==> config.mk <==
export PLATFORM = asap7
export DESIGN_NAME = uart_tx_cfg
export DESIGN_NICKNAME = d
export VERILOG_FILES = /design/src/rtl/uart_tx_cfg.sv
export SDC_FILE = /design/constraint.sdc
export NUM_CORES = 1
export LEC_CHECK = 0
export CORE_MARGIN = 0.75
export CORE_UTILIZATION = 25
export CORNER = TC
export DETAILED_ROUTE_END_ITERATION = 8
export DONT_BUFFER_PORTS = 1
export PLACE_DENSITY_LB_ADDON = 0.2
export SLEW_MARGIN = 20
export SYNTH_ARGS = -nofsm -noshare
export SYNTH_HDL_FRONTEND = slang
export SYNTH_SLANG_ARGS = --single-unit
==> constraint.sdc <==
# times in ps, capacitances in fF
create_clock -name CLK -period 300 [get_ports CLK]
set_input_delay 45 -clock CLK [delete_from_list [all_inputs] [get_ports CLK]]
set_output_delay 45 -clock CLK [all_outputs]
set_load 1 [all_outputs]
==> src/rtl/uart_tx_cfg.sv <==
// uart_tx_cfg: parametrised UART transmitter, one bit per CLK (baud clock).
// Frame = start(0), DATA_WIDTH data bits (LSB or MSB first), optional parity,
// then one or two stop bits (1). Word, parity and framing options are latched
// at acceptance, so the source may change them while the frame is on the line.
//
// Handshake: a word is accepted on a rising CLK edge where Data_Valid && tx_ready.
// tx_ready is high in IDLE and in the final stop-bit cycle, which allows
// back-to-back frames with no idle gap. Data_Valid while tx_ready is low is
// ignored (no queueing). START begins on the cycle after acceptance.
//
// All outputs are flops computed from the next state, so TX_OUT is glitch-free
// and the async reset drives the line high immediately.
module uart_tx_cfg #(
  parameter int DATA_WIDTH = 8
) (
  input  logic                  CLK,
  input  logic                  RST,
  input  logic [DATA_WIDTH-1:0] P_DATA,
  input  logic                  Data_Valid,
  input  logic                  parity_enable,
  input  logic                  parity_type,
  input  logic                  stop_two,
  input  logic                  msb_first,
  output logic                  tx_ready,
  output logic                  busy,
  output logic                  frame_done,
  output logic                  TX_OUT,
  output logic [2:0]            dbg_state
);

  localparam int IDX_W = $clog2(DATA_WIDTH);
  localparam logic [IDX_W-1:0] LAST_IDX = IDX_W'(DATA_WIDTH - 1);

  typedef enum logic [2:0] {
    S_IDLE   = 3'd0,
    S_START  = 3'd1,
    S_DATA   = 3'd2,
    S_PARITY = 3'd3,
    S_STOP   = 3'd4
  } state_t;

  state_t                state_q, state_d;
  logic [IDX_W-1:0]      idx_q, idx_d;
  logic                  stop_cnt_q, stop_cnt_d;
  logic [DATA_WIDTH-1:0] data_q, data_d;
  logic                  par_en_q, par_en_d;
  logic                  par_odd_q, par_odd_d;
  logic                  stop_two_q, stop_two_d;
  logic                  msb_first_q, msb_first_d;
  logic                  tx_out_q, tx_out_d;
  logic                  busy_q, busy_d;
  logic                  tx_ready_q, tx_ready_d;
  logic                  frame_done_q, frame_done_d;

  logic                  accept;
  logic [IDX_W-1:0]      bit_sel;
  logic                  last_stop_d;

  // Next-state, config latching and next-cycle output decode.
  always_comb begin
    state_d     = state_q;
    idx_d       = idx_q;
    stop_cnt_d  = stop_cnt_q;
    data_d      = data_q;
    par_en_d    = par_en_q;
    par_odd_d   = par_odd_q;
    stop_two_d  = stop_two_q;
    msb_first_d = msb_first_q;
    tx_out_d    = 1'b1;
    bit_sel     = '0;
    last_stop_d = 1'b0;

    // tx_ready_q is only high in IDLE or in the final stop cycle.
    accept = Data_Valid && tx_ready_q;

    case (state_q)
      S_IDLE: begin
        if (accept) state_d = S_START;
      end
      S_START: begin
        state_d = S_DATA;
        idx_d   = '0;
      end
      S_DATA: begin
        if (idx_q == LAST_IDX) begin
          state_d    = par_en_q ? S_PARITY : S_STOP;
          stop_cnt_d = 1'b0;
        end else begin
          idx_d = idx_q + IDX_W'(1);
        end
      end
      S_PARITY: begin
        state_d    = S_STOP;
        stop_cnt_d = 1'b0;
      end
      S_STOP: begin
        if (stop_cnt_q == stop_two_q) state_d = accept ? S_START : S_IDLE;
        else                          stop_cnt_d = 1'b1;
      end
      default: state_d = S_IDLE;
    endcase

    if (accept) begin
      data_d      = P_DATA;
      par_en_d    = parity_enable;
      par_odd_d   = parity_type;
      stop_two_d  = stop_two;
      msb_first_d = msb_first;
    end

    bit_sel = msb_first_d ? (LAST_IDX - idx_d) : idx_d;

    case (state_d)
      S_START:  tx_out_d = 1'b0;
      S_DATA:   tx_out_d = data_d[bit_sel];
      S_PARITY: tx_out_d = par_odd_d ? ~^data_d : ^data_d;
      default:  tx_out_d = 1'b1;
    endcase

    last_stop_d  = (state_d == S_STOP) && (stop_cnt_d == stop_two_d);
    busy_d       = (state_d != S_IDLE);
    tx_ready_d   = (state_d == S_IDLE) || last_stop_d;
    frame_done_d = last_stop_d;
  end

  // State, latched frame config and registered outputs.
  always_ff @(posedge CLK or negedge RST) begin
    if (!RST) begin
      state_q      <= S_IDLE;
      idx_q        <= '0;
      stop_cnt_q   <= 1'b0;
      data_q       <= '0;
      par_en_q     <= 1'b0;
      par_odd_q    <= 1'b0;
      stop_two_q   <= 1'b0;
      msb_first_q  <= 1'b0;
      tx_out_q     <= 1'b1;
      busy_q       <= 1'b0;
      tx_ready_q   <= 1'b1;
      frame_done_q <= 1'b0;
    end else begin
      state_q      <= state_d;
      idx_q        <= idx_d;
      stop_cnt_q   <= stop_cnt_d;
      data_q       <= data_d;
      par_en_q     <= par_en_d;
      par_odd_q    <= par_odd_d;
      stop_two_q   <= stop_two_d;
      msb_first_q  <= msb_first_d;
      tx_out_q     <= tx_out_d;
      busy_q       <= busy_d;
      tx_ready_q   <= tx_ready_d;
      frame_done_q <= frame_done_d;
    end
  end

  assign TX_OUT     = tx_out_q;
  assign busy       = busy_q;
  assign tx_ready   = tx_ready_q;
  assign frame_done = frame_done_q;
  assign dbg_state  = state_q;

endmodule

# [Word level (Yosys, flattened, before mapping)]
# Index checks and enable logic that the tools add are counted.
[totals] mem_count=0 latchBits=0 regBits=23 ram_bits=0 romBits=0 inputBits=15 word_cells=54
[classes] n_shift=0 div_mod_pow=0 n_lt_le_gt_ge=1 n_eq_ne=11 mux=20 reduce_logical=8 bitwise=0 n_addsub=2 multipliers=0
[op_table] operator="$mux 3" n=6
[op_table] operator="$pmux 3 s5" n=1
[op_table] operator="$eq 3x2->1 const B" n=4
[op_table] operator="$eq 3x3->1 const B" n=3
[op_table] operator="$mux 1" n=8
[op_table] operator="$mux 8" n=1
[op_table] operator="$reduce_xnor 8->1" n=1
[op_table] operator="$reduce_xor 8->1" n=1
[op_table] operator="$eq 3x1->1 const B" n=2
[op_table] operator="$logic_not 3->1" n=2
[op_table] operator="$pmux 1 s3" n=2
[op_table] operator="$pmux 3 s2" n=1
[op_table] operator="$lt 3x4->1 const B" n=1
[op_table] operator="$add 3x1->3 const B" n=1
[op_table] operator="$bmux 1 s3" n=1
[op_table] operator="$reduce_bool 3->1" n=1
[op_table] operator="$sub 3x3->3 const A" n=1
[op_table] operator="$eq 1x1->1" n=2
[op_table] operator="$logic_and 1x1->1" n=2
[op_table] operator="$logic_or 1x1->1" n=1

# [Depth between registers and ports, before layout]
# Gate-level depths: netlist of run 1.
[depth] word_depth=8 depth_mapped=10 depth_no_buf=8

# [Worst setup path after synthesis of run 1]
# OpenSTA, ideal clock, no wires.
[synth_timing] path_type="register to register" from="register state_q[0] (netlist: dbg_state[0])" to="register tx_out_q (netlist: TX_OUT)" path_slack_ps=-15.3 arrival_ps=307.1 period_less_slack_ps=315.3 stages_incl_launch_ff=9 setup_ps=8.1 path_buffers=1 path_cell_list="DFFASRHQNx1 > NAND2x2 > OR4x1 > OA211x2 > BUFx6f > XNOR2x1 > OR5x1 > AND4x1 > AO211x2"
[synth_via] elab_chain_cells=7
[synth_lines] element="start: declaration" line_no="42" source="state_t state_q, state_d;"
[synth_lines] element="start signal: assignment" line_no="142" source="state_q <= state_d;"
[synth_lines] element="$eq 3x2->1 / $eq 3x1->1 (equally long branches)" line_no="76" source="case (state_q)"
[synth_lines] element="$pmux 3 s2 (*)" line_no="76"
[synth_lines] element="net idx_d[0]" line_no="43" source="logic [IDX_W-1:0] idx_q, idx_d;"
[synth_lines] element="$sub 3x3->3" line_no="111" source="bit_sel = msb_first_d ? (LAST_IDX - idx_d) : idx_d;"
[synth_lines] element="$mux 3 (*)" line_no="111"
[synth_lines] element="$bmux 1 s3 (*)" line_no="115" source="S_DATA: tx_out_d = data_d[bit_sel];"
[synth_lines] element="$mux 1 (implied by the code) (*)" line_no="115"
[synth_lines] element="$pmux 1 s3 (*)" line_no="113" source="case (state_d)"
[synth_lines] element="net tx_out_d" line_no="50" source="logic tx_out_q, tx_out_d;"
[synth_lines] element="end signal: assignment" line_no="150" source="tx_out_q <= tx_out_d;"
[synth_lines] element="end: declaration" line_no="50"
# The timed path passes the listed nets; every way through them passes the cells marked *. The select of a mux whose other input is x is not followed.
# A chain may end at the register's enable or synchronous reset.

# [Final worst setup path of run 1]
# Same ends and word-level chain as after synthesis.

==> impl_results.html, run 1 <==
<table>
<tr><th>Metric</th><th>Value</th></tr>
<tr><th colspan="2">Timing</th></tr>
<tr><td>Relative slew margins</td><td>0.658</td></tr>
<tr><td>Shortest period the worst path allows</td><td>311 ps</td></tr>
<tr><td>Setup TNS Final</td><td>-10.8 ps</td></tr>
<tr><td>Final worst clock skew</td><td>4.56 ps</td></tr>
<tr><td>Final worst-path cycle share</td><td>1.04</td></tr>
<tr><td>Count of final hold-check violations</td><td>0</td></tr>
<tr><td>Worst-margin pin slew</td><td>110 ps</td></tr>
<tr><td>Fmax</td><td>3220 MHz</td></tr>
<tr><td>Setup slack of the critical path after layout</td><td>-10.8 ps</td></tr>
<tr><td>Final Max Slew Viols</td><td>0</td></tr>
<tr><td>Final setup violation count</td><td>1</td></tr>
<tr><td>RSZ-0062 raised after global routing</td><td>true</td></tr>
<tr><th colspan="2">Clocking</th></tr>
<tr><td>CTS H-tree lvls</td><td>1</td></tr>
<tr><td>Clock buffers created by TritonCTS</td><td>3</td></tr>
<tr><td>Number of buffers on the longest clock path</td><td>2</td></tr>
<tr><td>Clock latency of the later-clocked register in the worst-skew pair</td><td>51 ps</td></tr>
<tr><td>TritonCTS clock tree</td><td>built</td></tr>
<tr><td>Clock-pin transition on the worst setup and hold timing paths</td><td>42 ps</td></tr>
<tr><td>Clock sink count</td><td>23</td></tr>
<tr><td>Clock Root Buffer</td><td>BUFx2_ASAP7_75t_R</td></tr>
<tr><th colspan="2">Setup path</th></tr>
<tr><td>CP Class</td><td>reg -&gt; reg</td></tr>
<tr><td>Ordered cell list for the critical path</td><td>BUFx6f &gt; NAND2x2 &gt; OA21x2 &gt; AO221x1 &gt; BUFx6f &gt; INVx8 &gt; AND3x1 &gt; OR5x1 &gt; AND4x1 &gt; AO211x2</td></tr>
<tr><td>Worst-case register-to-register setup slack</td><td>-11 ps</td></tr>
<tr><td>Signal arrival time at the worst endpoint</td><td>351 ps</td></tr>
<tr><td>Max Fanout on Critical Path</td><td>9</td></tr>
<tr><td>Worst setup SP type</td><td>flop</td></tr>
<tr><td>Most frequent cell on the critical path</td><td>BUFx6f_ASAP7_75t_R</td></tr>
<tr><td>Sort of element at the end of the critical path</td><td>flop</td></tr>
<tr><td>Slowest library cell on the worst path</td><td>DFFASRHQNx1_ASAP7_75t_R</td></tr>
<tr><td>Kind of cell with the highest combined delay on the critical path</td><td>simple AND/OR/NAND/NOR gates</td></tr>
<tr><td>Worst Path Required</td><td>340 ps</td></tr>
<tr><td>Slowest stage delay, CP</td><td>66 ps</td></tr>
<tr><td>Buffers &amp; Inverters on Critical Path</td><td>3</td></tr>
<tr><th colspan="2">Yosys</th></tr>
<tr><td>Main synth FF type</td><td>DFFASRHQNx1_ASAP7_75t_R</td></tr>
<tr><td>Mapped cell area</td><td>24.7 um^2</td></tr>
<tr><td>Cells after Synth</td><td>184</td></tr>
<tr><td>Cell type contributing the most total cell area after synthesis</td><td>DFFASRHQNx1_ASAP7_75t_R</td></tr>
<tr><td>Fraction of synthesized cell area taken by the top area cell type</td><td>0.353</td></tr>
<tr><td>Synth async-reset ratio</td><td>1.00</td></tr>
<tr><td>Flops &amp; latches, synth</td><td>23</td></tr>
<tr><td>Synth area leaders</td><td>DFFASRHQNx1_ASAP7_75t_R 35%, AND3x1_ASAP7_75t_R 6.4%, AND2x2_ASAP7_75t_R 4.6%, OA21x2_ASAP7_75t_R 4.6%, OR3x1_ASAP7_75t_R 4.3%</td></tr>
<tr><td>Seq/Total Area, Yosys</td><td>0.353</td></tr>
<tr><td>Synth warn</td><td>1</td></tr>
<tr><td>Unique masters post-synth</td><td>36</td></tr>
<tr><td>Mapped Avg Cell Area</td><td>0.134 um^2</td></tr>
<tr><th colspan="2">Floorplanning</th></tr>
<tr><td>Top-level port count</td><td>22</td></tr>
<tr><td>Chip height</td><td>11.4 um</td></tr>
<tr><td>X dimension of the die</td><td>11.4 um</td></tr>
<tr><td>Total die area</td><td>131 um^2</td></tr>
<tr><td># rows</td><td>36</td></tr>
<tr><td>Area of the core</td><td>96.1 um^2</td></tr>
<tr><td>Effective utilization at floorplan</td><td>0.257</td></tr>
<tr><th colspan="2">Power and ir drop</th></tr>
<tr><td>Leakage</td><td>0.0219 uW</td></tr>
<tr><td>Pwr/cell area</td><td>25,100 mW/mm^2</td></tr>
<tr><td>Largest vdd supply drop</td><td>0.00472 V</td></tr>
<tr><td>Final Power</td><td>760 uW</td></tr>
<tr><th colspan="2">Route</th></tr>
<tr><td>Routed Antenna Nets</td><td>0</td></tr>
<tr><td>First-pass iteration count of the detailed router</td><td>3</td></tr>
<tr><td>Per-cell routed wire length</td><td>1.63 um</td></tr>
<tr><td>Via-per-instance ratio</td><td>5.73</td></tr>
<tr><td>DRC violation count after routing</td><td>0</td></tr>
<tr><td>Total detailed-routing wirelength</td><td>501 um</td></tr>
<tr><td>Routed via count</td><td>1,760</td></tr>
<tr><td>First DRT Iteration DRCs</td><td>49</td></tr>
<tr><th colspan="2">Global route</th></tr>
<tr><td>Overall overflow remaining after global route</td><td>0</td></tr>
<tr><td>Largest net degree at the start of global routing</td><td>24</td></tr>
<tr><td>Number of global-route vias before repair</td><td>1,635</td></tr>
<tr><td>Global-route usage over all layers</td><td>0.0467</td></tr>
<tr><td>Global-route wire length before repair</td><td>798 um</td></tr>
<tr><th colspan="2">Worst hold path</th></tr>
<tr><td>Worst hold path type</td><td>in -&gt; async</td></tr>
<tr><th colspan="2">Outcome</th></tr>
<tr><td>Status</td><td>finished with violations</td></tr>
<tr><td>Failing checks</td><td>negative setup slack</td></tr>
<tr><th colspan="2">Final layout</th></tr>
<tr><td>Register containing the most flip-flops in the final layout</td><td>data_q</td></tr>
<tr><td>Antenna Cells</td><td>0</td></tr>
<tr><td>Share of final-layout standard cells stronger than drive strength 1</td><td>0.383</td></tr>
<tr><td>Max FFs per register</td><td>8</td></tr>
<tr><td>Area overhead of the layout relative to synthesis</td><td>22.9%</td></tr>
<tr><td>Final Net Count</td><td>251</td></tr>
<tr><th colspan="2">Placement</th></tr>
<tr><td>Final weighted congestion in routability-driven placement</td><td>0.505</td></tr>
<tr><td>HPWL after detailed placement</td><td>393 um</td></tr>
<tr><td>Total of buffers placed on input and output ports</td><td>0</td></tr>
<tr><th colspan="2">Flow run</th></tr>
<tr><td>Max_cap viols</td><td>0</td></tr>
</table>
[cells in the mapped netlist, types with 2 or more instances]
cell                     count
DFFASRHQNx1_ASAP7_75t_R     23
INVx1_ASAP7_75t_R           21
AND3x1_ASAP7_75t_R          18
AND2x2_ASAP7_75t_R          13
OR3x1_ASAP7_75t_R           12
OA21x2_ASAP7_75t_R          11
NAND2x1_ASAP7_75t_R          8
OAI21x1_ASAP7_75t_R          7
AO21x1_ASAP7_75t_R           6
NOR2x1_ASAP7_75t_R           6
AO221x1_ASAP7_75t_R          5
BUFx6f_ASAP7_75t_R           5
OR4x1_ASAP7_75t_R            4
OR4x2_ASAP7_75t_R            4
AND4x1_ASAP7_75t_R           3
BUFx3_ASAP7_75t_R            3
INVx2_ASAP7_75t_R            3
OA211x2_ASAP7_75t_R          3
OR2x2_ASAP7_75t_R            3
XNOR2x2_ASAP7_75t_R          3
AO211x2_ASAP7_75t_R          2
AOI211x1_ASAP7_75t_R         2
BUFx4f_ASAP7_75t_R           2
INVx3_ASAP7_75t_R            2
OR5x1_ASAP7_75t_R            2
XNOR2x1_ASAP7_75t_R          2
XOR2x2_ASAP7_75t_R           2
[cells in the final DEF, fill, tap and decap left out, drive strengths merged, types with 5 or more instances in the layout]
| cell | Yosys | final |
|---|---|---|
| NOR2 | 6 | 6 |
| OR4 | 8 | 8 |
| TIEHI | 1 | 23 |
| AO221 | 5 | 5 |
| OR3 | 12 | 12 |
| BUF | 10 | 39 |
| AND3 | 18 | 18 |
| AND2 | 14 | 14 |
| XNOR2 | 5 | 5 |
| OAI21 | 7 | 7 |
| OA21 | 11 | 11 |
| AO21 | 6 | 6 |
| INV | 27 | 27 |
| NAND2 | 9 | 9 |
| DFFASRHQN | 23 | 23 |
[power by group]
| group | switching, uW | total [uW] | internal [uW] | leakage [uW] |
|---|---|---|---|---|
| Combinational | 247 | 525 | 278 | 0.0173 |
| Clock | 29.6 | 53.9 | 24.3 | 0.000512 |
| Sequential | 30.7 | 182 | 151 | 0.00413 |
[cell type report]
class | instances | area, um^2
Clock buffer | 4 | 0.423
Fill cell | 498 | 65.7
Inverter | 27 | 1.40
Multi-Input combinational cell | 123 | 13.3
Sequential cell | 23 | 8.72
Tap cell | 72 | 2.10
Tie cell | 23 | 1.01
Timing Repair Buffer | 35 | 3.37
[routing by layer]
layer  GRT usage  routed length [um]
M3        0.0908                 240
M5       0.00998                  12
M2         0.110                 219
M4        0.0171                  29
M7             0                   0
M6             0                   0
[path summary, 6_finish.rpt]
path                              start         end  cells after the start
setup reg to reg           dbg_state[0]      TX_OUT                     10
max in group asynchronous           RST      TX_OUT                      1
hold reg to reg              stop_cnt_q  stop_cnt_q                      1
min in group CLK            parity_type   par_odd_q                      2
hold / removal                      RST   data_q[0]                      1
setup / recovery           dbg_state[0]      TX_OUT                     10
[metrics by stage]
stage	instance area [um^2]	setup WS [ps]	hold WS [ps]	instances	util
2_1_floorplan	25.6	-13.1	18.3	206	-
3_3_place_gp	28.6	-8.77	20.0	289	0.298
3_5_place_dp	28.6	-9.73	20.1	289	0.298
4_1_cts	29.5	-10.6	4.18	299	0.307
5_1_grt	30.3	-18.4	4.57	307	0.316
6_report	30.3	-10.8	2.86	307	0.316
[cells by family after synthesis]
family,after synthesis,synth area share
other,1,0.00177
xor gates and xnor gates,7,0.0467
and+or+nand+nor,76,0.290
buffers and inverters,37,0.106
DFF,23,0.353
AOI/OAI and AO/OA,40,0.203
[repair_timing]
action                                 in CTS  in global routing
gates cloned                                0                  0
setup buffers                               3                  8
setup endpoints to repair                   1                  2
endpoints found under the hold margin      25                  0
hold buffers                                3                  0
gates resized for setup                     0                  1
pin swaps                                   0                  4
(Power assumes the default switching activity.)
==> inputs of run 2 (changes only) <==
--- a/config.mk
+++ b/config.mk
@@ -5,12 +5,13 @@
 export SDC_FILE = /design/constraint.sdc
 export NUM_CORES = 1
 export LEC_CHECK = 0
+export ABC_AREA = 1
 export CORE_MARGIN = 0.75
 export CORE_UTILIZATION = 25
 export CORNER = TC
 export DETAILED_ROUTE_END_ITERATION = 8
 export DONT_BUFFER_PORTS = 1
-export PLACE_DENSITY_LB_ADDON = 0.2
+export PLACE_DENSITY = 0.45
 export SLEW_MARGIN = 20
 export SYNTH_ARGS = -nofsm -noshare
 export SYNTH_HDL_FRONTEND = slang
==> impl_results.html, run 2 <==
<table>
<tr><th>Metric</th><th>Value</th></tr>
<tr><th colspan="2">Setup path</th></tr>
<tr><td>Startpoint of the most critical register-to-register path</td><td>dbg_state[0] (unchanged)</td></tr>
<tr><td>Max Fanout on Critical Path</td><td>4 (was 9)</td></tr>
<tr><td>Kind of cell with the highest combined delay on the critical path</td><td>flip-flops (was simple AND/OR/NAND/NOR gates)</td></tr>
<tr><td>Slowest stage delay, CP</td><td>87 ps (was 66 ps)</td></tr>
<tr><td>Worst-case register-to-register setup slack</td><td>5 ps (was -11 ps)</td></tr>
<tr><td>Worst setup SP type</td><td>flop (unchanged)</td></tr>
<tr><td>CP Class</td><td>reg -&gt; reg (unchanged)</td></tr>
<tr><td>Critical R2R Capture</td><td>TX_OUT (unchanged)</td></tr>
<tr><td>Buffers &amp; Inverters on Critical Path</td><td>3 (unchanged)</td></tr>
<tr><td>Worst Path Required</td><td>340 ps (about the same)</td></tr>
<tr><td>Signal arrival time at the worst endpoint</td><td>335 ps (was 351 ps)</td></tr>
<tr><td>Slowest library cell on the worst path</td><td>DFFASRHQNx1_ASAP7_75t_R (unchanged)</td></tr>
<tr><td>Number of cells on the worst reg-to-reg path</td><td>9 (was 10)</td></tr>
<tr><td>Sort of element at the end of the critical path</td><td>flop (unchanged)</td></tr>
<tr><td>Ordered cell list for the critical path</td><td>INVx2 &gt; NAND3x2 &gt; BUFx3 &gt; AO32x1 &gt; XOR2x2 &gt; INVx1 &gt; AOI21x1 &gt; OAI21x1 &gt; NAND2x2 (was BUFx6f &gt; NAND2x2 &gt; OA21x2 &gt; AO221x1 &gt; BUFx6f &gt; INVx8 &gt; AND3x1 &gt; OR5x1 &gt; AND4x1 &gt; AO211x2)</td></tr>
<tr><th colspan="2">Clocking</th></tr>
<tr><td>CTS H-tree lvls</td><td>1 (unchanged)</td></tr>
<tr><td>Number of buffers on the longest clock path</td><td>2 (unchanged)</td></tr>
<tr><td>TritonCTS clock tree</td><td>built (unchanged)</td></tr>
<tr><td>Clock buffers created by TritonCTS</td><td>3 (unchanged)</td></tr>
<tr><td>Clock-pin transition on the worst setup and hold timing paths</td><td>45 ps (was 42 ps)</td></tr>
<tr><td>Clock Root Buffer</td><td>BUFx2_ASAP7_75t_R (unchanged)</td></tr>
<tr><td>Clock latency of the later-clocked register in the worst-skew pair</td><td>51 ps (about the same)</td></tr>
<tr><td>Clock sink count</td><td>23 (unchanged)</td></tr>
<tr><th colspan="2">Route</th></tr>
<tr><td>Total detailed-routing wirelength</td><td>429 um (was 501 um)</td></tr>
<tr><td>First-pass iteration count of the detailed router</td><td>4 (was 3)</td></tr>
<tr><td>First DRT Iteration DRCs</td><td>13 (was 49)</td></tr>
<tr><td>DRC violation count after routing</td><td>0 (unchanged)</td></tr>
<tr><td>Via-per-instance ratio</td><td>5.07 (was 5.73)</td></tr>
<tr><td>Routed Antenna Nets</td><td>0 (unchanged)</td></tr>
<tr><td>Per-cell routed wire length</td><td>1.43 um (was 1.63 um)</td></tr>
<tr><td>Routed via count</td><td>1,517 (was 1,760)</td></tr>
<tr><th colspan="2">Floorplanning</th></tr>
<tr><td>Total die area</td><td>124 um^2 (was 131 um^2)</td></tr>
<tr><td># rows</td><td>35 (was 36)</td></tr>
<tr><td>Effective utilization at floorplan</td><td>0.256 (was 0.257)</td></tr>
<tr><td>Chip height</td><td>11.1 um (was 11.4 um)</td></tr>
<tr><td>X dimension of the die</td><td>11.1 um (was 11.4 um)</td></tr>
<tr><td>Top-level port count</td><td>22 (unchanged)</td></tr>
<tr><td>Area of the core</td><td>90.8 um^2 (was 96.1 um^2)</td></tr>
<tr><th colspan="2">Yosys</th></tr>
<tr><td>Synth warn</td><td>1 (unchanged)</td></tr>
<tr><td>Most frequently used cell type in the post-synthesis netlist</td><td>INVx1_ASAP7_75t_R (was DFFASRHQNx1_ASAP7_75t_R)</td></tr>
<tr><td>Unique masters post-synth</td><td>27 (was 36)</td></tr>
<tr><td>Mapped cell area</td><td>23.3 um^2 (was 24.7 um^2)</td></tr>
<tr><td>Fraction of synthesized cell area taken by the top area cell type</td><td>0.375 (was 0.353)</td></tr>
<tr><td>Cells after Synth</td><td>173 (was 184)</td></tr>
<tr><td>Cell type contributing the most total cell area after synthesis</td><td>DFFASRHQNx1_ASAP7_75t_R (unchanged)</td></tr>
<tr><td>Synth async-reset ratio</td><td>1.00 (unchanged)</td></tr>
<tr><td>Main synth FF type</td><td>DFFASRHQNx1_ASAP7_75t_R (unchanged)</td></tr>
<tr><td>Mapped Avg Cell Area</td><td>0.134 um^2 (about the same)</td></tr>
<tr><td>Flops &amp; latches, synth</td><td>23 (unchanged)</td></tr>
<tr><td>Synth area leaders</td><td>DFFASRHQNx1_ASAP7_75t_R 37%, OAI21x1_ASAP7_75t_R 11%, INVx1_ASAP7_75t_R 7.1%, AOI21x1_ASAP7_75t_R 7.0%, NAND2x1_ASAP7_75t_R 6.0% (was DFFASRHQNx1_ASAP7_75t_R 35%, AND3x1_ASAP7_75t_R 6.4%, AND2x2_ASAP7_75t_R 4.6%, OA21x2_ASAP7_75t_R 4.6%, OR3x1_ASAP7_75t_R 4.3%)</td></tr>
<tr><td>Cell types with the highest counts after synthesis</td><td>38 x INVx1_ASAP7_75t_R, 23 x DFFASRHQNx1_ASAP7_75t_R, 21 x OAI21x1_ASAP7_75t_R, 16 x NAND2x1_ASAP7_75t_R, 14 x AOI21x1_ASAP7_75t_R (was 23 x DFFASRHQNx1_ASAP7_75t_R, 21 x INVx1_ASAP7_75t_R, 18 x AND3x1_ASAP7_75t_R, 13 x AND2x2_ASAP7_75t_R, 12 x OR3x1_ASAP7_75t_R)</td></tr>
<tr><td>Seq/Total Area, Yosys</td><td>0.375 (was 0.353)</td></tr>
<tr><th colspan="2">Global route</th></tr>
<tr><td>Largest net degree at the start of global routing</td><td>24 (unchanged)</td></tr>
<tr><td>Number of global-route vias before repair</td><td>1,486 (was 1,635)</td></tr>
<tr><td>Global-route usage over all layers</td><td>0.0442 (was 0.0467)</td></tr>
<tr><td>Global-route wire length before repair</td><td>695 um (was 798 um)</td></tr>
<tr><td>Overall overflow remaining after global route</td><td>0 (unchanged)</td></tr>
<tr><th colspan="2">Power and ir drop</th></tr>
<tr><td>Largest vdd supply drop</td><td>0.00559 V (was 0.00472 V)</td></tr>
<tr><td>Fraction of power spent switching nets</td><td>0.475 (was 0.404)</td></tr>
<tr><td>Cell internal power dissipation</td><td>424 uW (was 453 uW)</td></tr>
<tr><td>Pwr/cell area</td><td>27,000 mW/mm^2 (was 25,100 mW/mm^2)</td></tr>
<tr><td>Switching power</td><td>383 uW (was 307 uW)</td></tr>
<tr><td>Clock share of power</td><td>0.054 (was 0.071)</td></tr>
<tr><td>Comb power frac</td><td>0.722 (was 0.690)</td></tr>
<tr><td>Leakage</td><td>0.0200 uW (was 0.0219 uW)</td></tr>
<tr><td>Seq pwr share</td><td>0.224 (was 0.239)</td></tr>
<tr><th colspan="2">Placement</th></tr>
<tr><td>Worst slack, placed</td><td>-6.31 ps (was -9.73 ps)</td></tr>
<tr><td>HPWL after detailed placement</td><td>333 um (was 393 um)</td></tr>
<tr><td>Cell count after placement</td><td>286 (was 289)</td></tr>
<tr><td>Total of buffers placed on input and output ports</td><td>0 (unchanged)</td></tr>
<tr><td>Final weighted congestion in routability-driven placement</td><td>0.516 (was 0.505)</td></tr>
<tr><th colspan="2">Final layout</th></tr>
<tr><td>Area used by multi-input combinational logic</td><td>12.4 um^2 (was 13.3 um^2)</td></tr>
<tr><td>Antenna Cells</td><td>0 (unchanged)</td></tr>
<tr><td>Area overhead of the layout relative to synthesis</td><td>28.6% (was 22.9%)</td></tr>
<tr><td>Register containing the most flip-flops in the final layout</td><td>data_q (unchanged)</td></tr>
<tr><td>Share of final-layout standard cells stronger than drive strength 1</td><td>0.310 (was 0.383)</td></tr>
<tr><td>Number of fill cells</td><td>466 (was 498)</td></tr>
<tr><td>Filler-free cell count of the finished design</td><td>299 (was 307)</td></tr>
<tr><td>Commonest cells after routing, fill and taps aside</td><td>37 x INVx1_ASAP7_75t_R, 23 x DFFASRHQNx1_ASAP7_75t_R, 23 x TIEHIx1_ASAP7_75t_R (was 26 x BUFx3_ASAP7_75t_R, 23 x DFFASRHQNx1_ASAP7_75t_R, 23 x TIEHIx1_ASAP7_75t_R)</td></tr>
<tr><td>Max FFs per register</td><td>8 (unchanged)</td></tr>
<tr><td>FF/Latch Area</td><td>8.72 um^2 (unchanged)</td></tr>
<tr><td>Final Net Count</td><td>245 (was 251)</td></tr>
<tr><td>Most common cell after layout, fill and taps aside</td><td>INVx1_ASAP7_75t_R (was BUFx3_ASAP7_75t_R)</td></tr>
<tr><th colspan="2">Timing</th></tr>
<tr><td>Shortest period the worst path allows</td><td>295 ps (was 311 ps)</td></tr>
<tr><td>Setup TNS Final</td><td>0 ps (was -10.8 ps)</td></tr>
<tr><td>Final worst-path cycle share</td><td>0.984 (was 1.04)</td></tr>
<tr><td>Relative slew margins</td><td>0.668 (was 0.658)</td></tr>
<tr><td>RSZ-0062 raised after global routing</td><td>true (unchanged)</td></tr>
<tr><td>Count of final hold-check violations</td><td>0 (unchanged)</td></tr>
<tr><td>Fmax</td><td>3390 MHz (was 3220 MHz)</td></tr>
<tr><td>Final worst clock skew</td><td>4.76 ps (was 4.56 ps)</td></tr>
<tr><td>Final setup violation count</td><td>0 (was 1)</td></tr>
<tr><td>Final Max Slew Viols</td><td>0 (unchanged)</td></tr>
<tr><td>Setup slack of the critical path after layout</td><td>4.73 ps (was -10.8 ps)</td></tr>
<tr><td>Worst-margin pin slew</td><td>106 ps (was 110 ps)</td></tr>
<tr><th colspan="2">Worst hold path</th></tr>
<tr><td>Worst hold path type</td><td>in -&gt; async (unchanged)</td></tr>
<tr><th colspan="2">Flow run</th></tr>
<tr><td>Max_cap viols</td><td>0 (unchanged)</td></tr>
<tr><th colspan="2">Outcome</th></tr>
<tr><td>Status</td><td>completed (was finished with violations)</td></tr>
</table>
[run 2: cells by family after synthesis]
logic type | share of synthesized area
XOR/XNOR | 0.0840
flip-flops | 0.375
other | 0.00188
buffers and inverters | 0.117
AND/OR/NAND/NOR | 0.187
AO/OA/AOI/OAI | 0.235
[run 2: worst max path at each step]
stage	start	end	slack, ps	depth (start not counted)
after detailed placement	tx_ready	TX_OUT	-6	12
final	dbg_state[0]	TX_OUT	5	9
after global routing	tx_ready	TX_OUT	-6	10
after global placement	tx_ready	TX_OUT	-6	12
after CTS	tx_ready	TX_OUT	2	11
after floorplan	dbg_state[1]	TX_OUT	0.3	11
[run 2: metal layers]
metal | GRT usage | wire (um)
M6 | 0 | 0
M5 | 0.0109 | 10
M4 | 0.00916 | 21
M3 | 0.0850 | 206
M2 | 0.110 | 191
M7 | 0 | 0
[run 2: stage by stage]
| stage | power (uW) | cell area (um^2) | hold WS [ps] | util |
|---|---|---|---|---|
| after floorplan | 637 | 24.2 | 18.3 | - |
| after global placement | 730 | 28.1 | 22.3 | 0.309 |
| after detailed placement | 730 | 28.1 | 23.6 | 0.309 |
| after CTS | 783 | 29.0 | 2.44 | 0.319 |
| after global routing | 844 | 29.9 | 2.34 | 0.329 |
| final | 808 | 29.9 | 1.87 | 0.329 |
[run 2: cell type report]
cell class	instances	share of cell area
Inverter	44	0.0726
Clock buffer	3	0.00731
Timing Repair Buffer	33	0.108
Tap cell	70	0.0683
Multi-Input combinational cell	102	0.415
Tie cell	23	0.0336
Sequential cell	23	0.292
Clock inverter	1	0.00293
[run 2: worst register-to-register path, stage delays in order (launching register included)]
cell and delay, ps:
DFFASRHQNx1_ASAP7_75t_R 87, INVx2_ASAP7_75t_R 24, NAND3x2_ASAP7_75t_R 17, BUFx3_ASAP7_75t_R 28
AO32x1_ASAP7_75t_R 37, XOR2x2_ASAP7_75t_R 39, INVx1_ASAP7_75t_R 11, AOI21x1_ASAP7_75t_R 14
OAI21x1_ASAP7_75t_R 14, NAND2x2_ASAP7_75t_R 14
[run 2: power by group through the flow]
stage               Combinational, uW  Sequential [uW]  Clock [uW]
detailed placement                546              184           0
finish                            583              181        43.6
global route                      612              184        47.9
CTS                               557              181        45.5
global placement                  547              184           0
floorplan                         454              183           0
[run 2: timing repair]
action                                  in CTS  in global routing
hold endpoints to repair                    26                  0
setup buffers                                1                  3
cloned                                       1                  0
resized for setup                            3                  8
hold buffers                                 4                  0
pin swaps                                    7                 15
endpoints found under the setup margin       1                  1
==> inputs of run 3 (changes only) <==
--- a/config.mk
+++ b/config.mk
@@ -11,7 +11,7 @@
 export CORNER = TC
 export DETAILED_ROUTE_END_ITERATION = 8
 export DONT_BUFFER_PORTS = 1
-export PLACE_DENSITY = 0.45
+export PLACE_DENSITY = 0.52
 export SLEW_MARGIN = 20
 export SYNTH_ARGS = -nofsm -noshare
 export SYNTH_HDL_FRONTEND = slang
==> impl_results.html, run 3 (synthesized netlist as in run 2, its figures left out) <==
<table>
<tr><th>Metric</th><th>Value</th></tr>
<tr><th colspan="2">Outcome</th></tr>
<tr><td>Status</td><td>completed (unchanged)</td></tr>
<tr><th colspan="2">Power and ir drop</th></tr>
<tr><td>Largest vdd supply drop</td><td>0.00469 V (was 0.00559 V)</td></tr>
<tr><td>Leakage</td><td>0.0191 uW (was 0.0200 uW)</td></tr>
<tr><td>Pwr/cell area</td><td>27,000 mW/mm^2 (about the same)</td></tr>
<tr><th colspan="2">Timing</th></tr>
<tr><td>Shortest period the worst path allows</td><td>297 ps (was 295 ps)</td></tr>
<tr><td>RSZ-0062 raised after global routing</td><td>true (unchanged)</td></tr>
<tr><td>Smallest hold slack</td><td>1.54 ps (was 1.87 ps)</td></tr>
<tr><td>Relative slew margins</td><td>0.666 (was 0.668)</td></tr>
<tr><td>Setup TNS Final</td><td>0 ps (unchanged)</td></tr>
<tr><td>Final worst-path cycle share</td><td>0.991 (was 0.984)</td></tr>
<tr><td>Final worst clock skew</td><td>4.90 ps (was 4.76 ps)</td></tr>
<tr><td>Final setup violation count</td><td>0 (unchanged)</td></tr>
<tr><td>Final Max Slew Viols</td><td>0 (unchanged)</td></tr>
<tr><td>Fmax</td><td>3360 MHz (was 3390 MHz)</td></tr>
<tr><td>Worst-margin pin slew</td><td>107 ps (was 106 ps)</td></tr>
<tr><td>Count of final hold-check violations</td><td>0 (unchanged)</td></tr>
<tr><th colspan="2">Placement</th></tr>
<tr><td>Placed instance area</td><td>27.4 um^2 (was 28.1 um^2)</td></tr>
<tr><td>Final weighted congestion in routability-driven placement</td><td>0.528 (was 0.516)</td></tr>
<tr><td>Cell count after placement</td><td>280 (was 286)</td></tr>
<tr><td>Total of buffers placed on input and output ports</td><td>0 (unchanged)</td></tr>
<tr><td>HPWL after detailed placement</td><td>336 um (was 333 um)</td></tr>
<tr><th colspan="2">Setup path</th></tr>
<tr><td>Signal arrival time at the worst endpoint</td><td>332 ps (was 335 ps)</td></tr>
<tr><td>Max Fanout on Critical Path</td><td>5 (was 4)</td></tr>
<tr><td>Number of cells on the worst reg-to-reg path</td><td>12 (was 9)</td></tr>
<tr><td>Worst setup SP type</td><td>flop (unchanged)</td></tr>
<tr><td>CP Class</td><td>reg -&gt; reg (unchanged)</td></tr>
<tr><td>Sort of element at the end of the critical path</td><td>flop (unchanged)</td></tr>
<tr><td>Worst Path Required</td><td>335 ps (was 340 ps)</td></tr>
<tr><th colspan="2">Global route</th></tr>
<tr><td>Overall overflow remaining after global route</td><td>0 (unchanged)</td></tr>
<tr><td>Global-route usage over all layers</td><td>0.0448 (was 0.0442)</td></tr>
<tr><td>Largest net degree at the start of global routing</td><td>24 (unchanged)</td></tr>
<tr><td>Global-route wire length before repair</td><td>703 um (was 695 um)</td></tr>
<tr><td>Number of global-route vias before repair</td><td>1,558 (was 1,486)</td></tr>
<tr><th colspan="2">Final layout</th></tr>
<tr><td>Share of final-layout standard cells stronger than drive strength 1</td><td>0.289 (was 0.310)</td></tr>
<tr><td>Antenna Cells</td><td>0 (unchanged)</td></tr>
<tr><td>Filler-free cell count of the finished design</td><td>295 (was 299)</td></tr>
<tr><td>Area overhead of the layout relative to synthesis</td><td>25.9% (was 28.6%)</td></tr>
<tr><td>Commonest cells after routing, fill and taps aside</td><td>36 x INVx1_ASAP7_75t_R, 23 x DFFASRHQNx1_ASAP7_75t_R, 23 x TIEHIx1_ASAP7_75t_R (was 37 x INVx1_ASAP7_75t_R, 23 x DFFASRHQNx1_ASAP7_75t_R, 23 x TIEHIx1_ASAP7_75t_R)</td></tr>
<tr><td>Final core area utilization</td><td>0.322 (was 0.329)</td></tr>
<tr><td>Post-route standard cell area excluding fillers</td><td>29.3 um^2 (was 29.9 um^2)</td></tr>
<tr><td>Final Net Count</td><td>241 (was 245)</td></tr>
<tr><td>Most common cell after layout, fill and taps aside</td><td>INVx1_ASAP7_75t_R (unchanged)</td></tr>
<tr><td>Max FFs per register</td><td>8 (unchanged)</td></tr>
<tr><td>Register containing the most flip-flops in the final layout</td><td>data_q (unchanged)</td></tr>
<tr><th colspan="2">Route</th></tr>
<tr><td>DRC violation count after routing</td><td>0 (unchanged)</td></tr>
<tr><td>Per-cell routed wire length</td><td>1.41 um (was 1.43 um)</td></tr>
<tr><td>Routed Antenna Nets</td><td>0 (unchanged)</td></tr>
<tr><td>First-pass iteration count of the detailed router</td><td>2 (was 4)</td></tr>
<tr><td>Total detailed-routing wirelength</td><td>417 um (was 429 um)</td></tr>
<tr><td>Via-per-instance ratio</td><td>5.13 (was 5.07)</td></tr>
<tr><td>Routed via count</td><td>1,512 (was 1,517)</td></tr>
<tr><td>First DRT Iteration DRCs</td><td>20 (was 13)</td></tr>
<tr><th colspan="2">Floorplanning</th></tr>
<tr><td>Total die area</td><td>124 um^2 (unchanged)</td></tr>
<tr><td>Top-level port count</td><td>22 (unchanged)</td></tr>
<tr><td>X dimension of the die</td><td>11.1 um (unchanged)</td></tr>
<tr><td>Area of the core</td><td>90.8 um^2 (unchanged)</td></tr>
<tr><td># rows</td><td>35 (unchanged)</td></tr>
<tr><td>Effective utilization at floorplan</td><td>0.256 (unchanged)</td></tr>
<tr><td>Chip height</td><td>11.1 um (unchanged)</td></tr>
<tr><th colspan="2">Clocking</th></tr>
<tr><td>Clock-pin transition on the worst setup and hold timing paths</td><td>43 ps (was 45 ps)</td></tr>
<tr><td>Clock Root Buffer</td><td>BUFx2_ASAP7_75t_R (unchanged)</td></tr>
<tr><td>Clock sink count</td><td>23 (unchanged)</td></tr>
<tr><td>Number of buffers on the longest clock path</td><td>2 (unchanged)</td></tr>
<tr><td>Clock latency of the later-clocked register in the worst-skew pair</td><td>51 ps (about the same)</td></tr>
<tr><td>Clock buffers created by TritonCTS</td><td>3 (unchanged)</td></tr>
<tr><td>CTS H-tree lvls</td><td>1 (unchanged)</td></tr>
<tr><td>TritonCTS clock tree</td><td>built (unchanged)</td></tr>
<tr><th colspan="2">Worst hold path</th></tr>
<tr><td>Worst hold path type</td><td>in -&gt; async (unchanged)</td></tr>
<tr><th colspan="2">Flow run</th></tr>
<tr><td>Max_cap viols</td><td>0 (unchanged)</td></tr>
</table>
run 3: per-layer routing:
metal	global-route usage	wire, um	vias up
M4	0.0124	27	17
M2	0.0972	163	844
M5	0.0112	12	0
M6	0	0	0
M7	0	0	-
M3	0.0955	214	43
M1	-	-	608
run 3: area by class of cell:
| class | count | area (um^2) |
|---|---|---|
| tie | 23 | 1.01 |
| timing repair buffer | 29 | 2.77 |
| fill | 454 | 61.6 |
| clock inverter | 1 | 0.0875 |
| clock buffer | 3 | 0.219 |
| sequential | 23 | 8.72 |
| tap | 70 | 2.04 |
| multi-input combinational | 102 | 12.2 |
| inverter | 44 | 2.19 |
run 3: what timing repair did:
| item | CTS | global route |
|---|---|---|
| setup endpoints to repair | 1 | 1 |
| setup buffers | 5 | 1 |
| resized for setup | 9 | 1 |
| hold endpoints to repair | 26 | 0 |
| pin swaps | 10 | 10 |
| cloned | 1 | 0 |
| hold buffers | 4 | 0 |
run 3: final timing paths:
kind / from / end / slack [ps]
max: tx_ready / TX_OUT / 3
min: RST / data_q[3] / 2
max reg2reg: tx_ready / TX_OUT / 3
min reg2reg: stop_two_q / stop_two_q / 75
max in group asynchronous: RST / tx_ready / 242
min in group CLK: P_DATA[0] / data_q[0] / 6
run 3: power by group:
part / switching (uW) / internal, uW / leakage [uW] / total [uW]
Combinational: 322 / 251 / 0.0148 / 573
Clock: 30.1 / 12.1 / 0.000307 / 42.2
Sequential: 23.1 / 151 / 0.00394 / 174
run 3: worst max-delay path: stages, from the launching register on:
cell and delay (ps):
DFFASRHQNx1_ASAP7_75t_R 69, BUFx6f_ASAP7_75t_R 29, INVx11_ASAP7_75t_R 10, NAND2x2_ASAP7_75t_R 17, NAND2x2_ASAP7_75t_R 18, INVx2_ASAP7_75t_R 12, NOR2x2_ASAP7_75t_R 19, OAI21x1_ASAP7_75t_R 28
AOI21x1_ASAP7_75t_R 20, OAI21x1_ASAP7_75t_R 12, AOI21x1_ASAP7_75t_R 16, OAI21x1_ASAP7_75t_R 16, NAND2x2_ASAP7_75t_R 12
run 3: stage by stage:
| stage | setup slack [ps] | power (uW) |
|---|---|---|
| after global routing | -9.23 | 829 |
| after global placement | -4.56 | 712 |
| after CTS | -0.902 | 794 |
| after detailed placement | -8.57 | 714 |
| final | 2.63 | 790 |
| after floorplan | 0.268 | 637 |
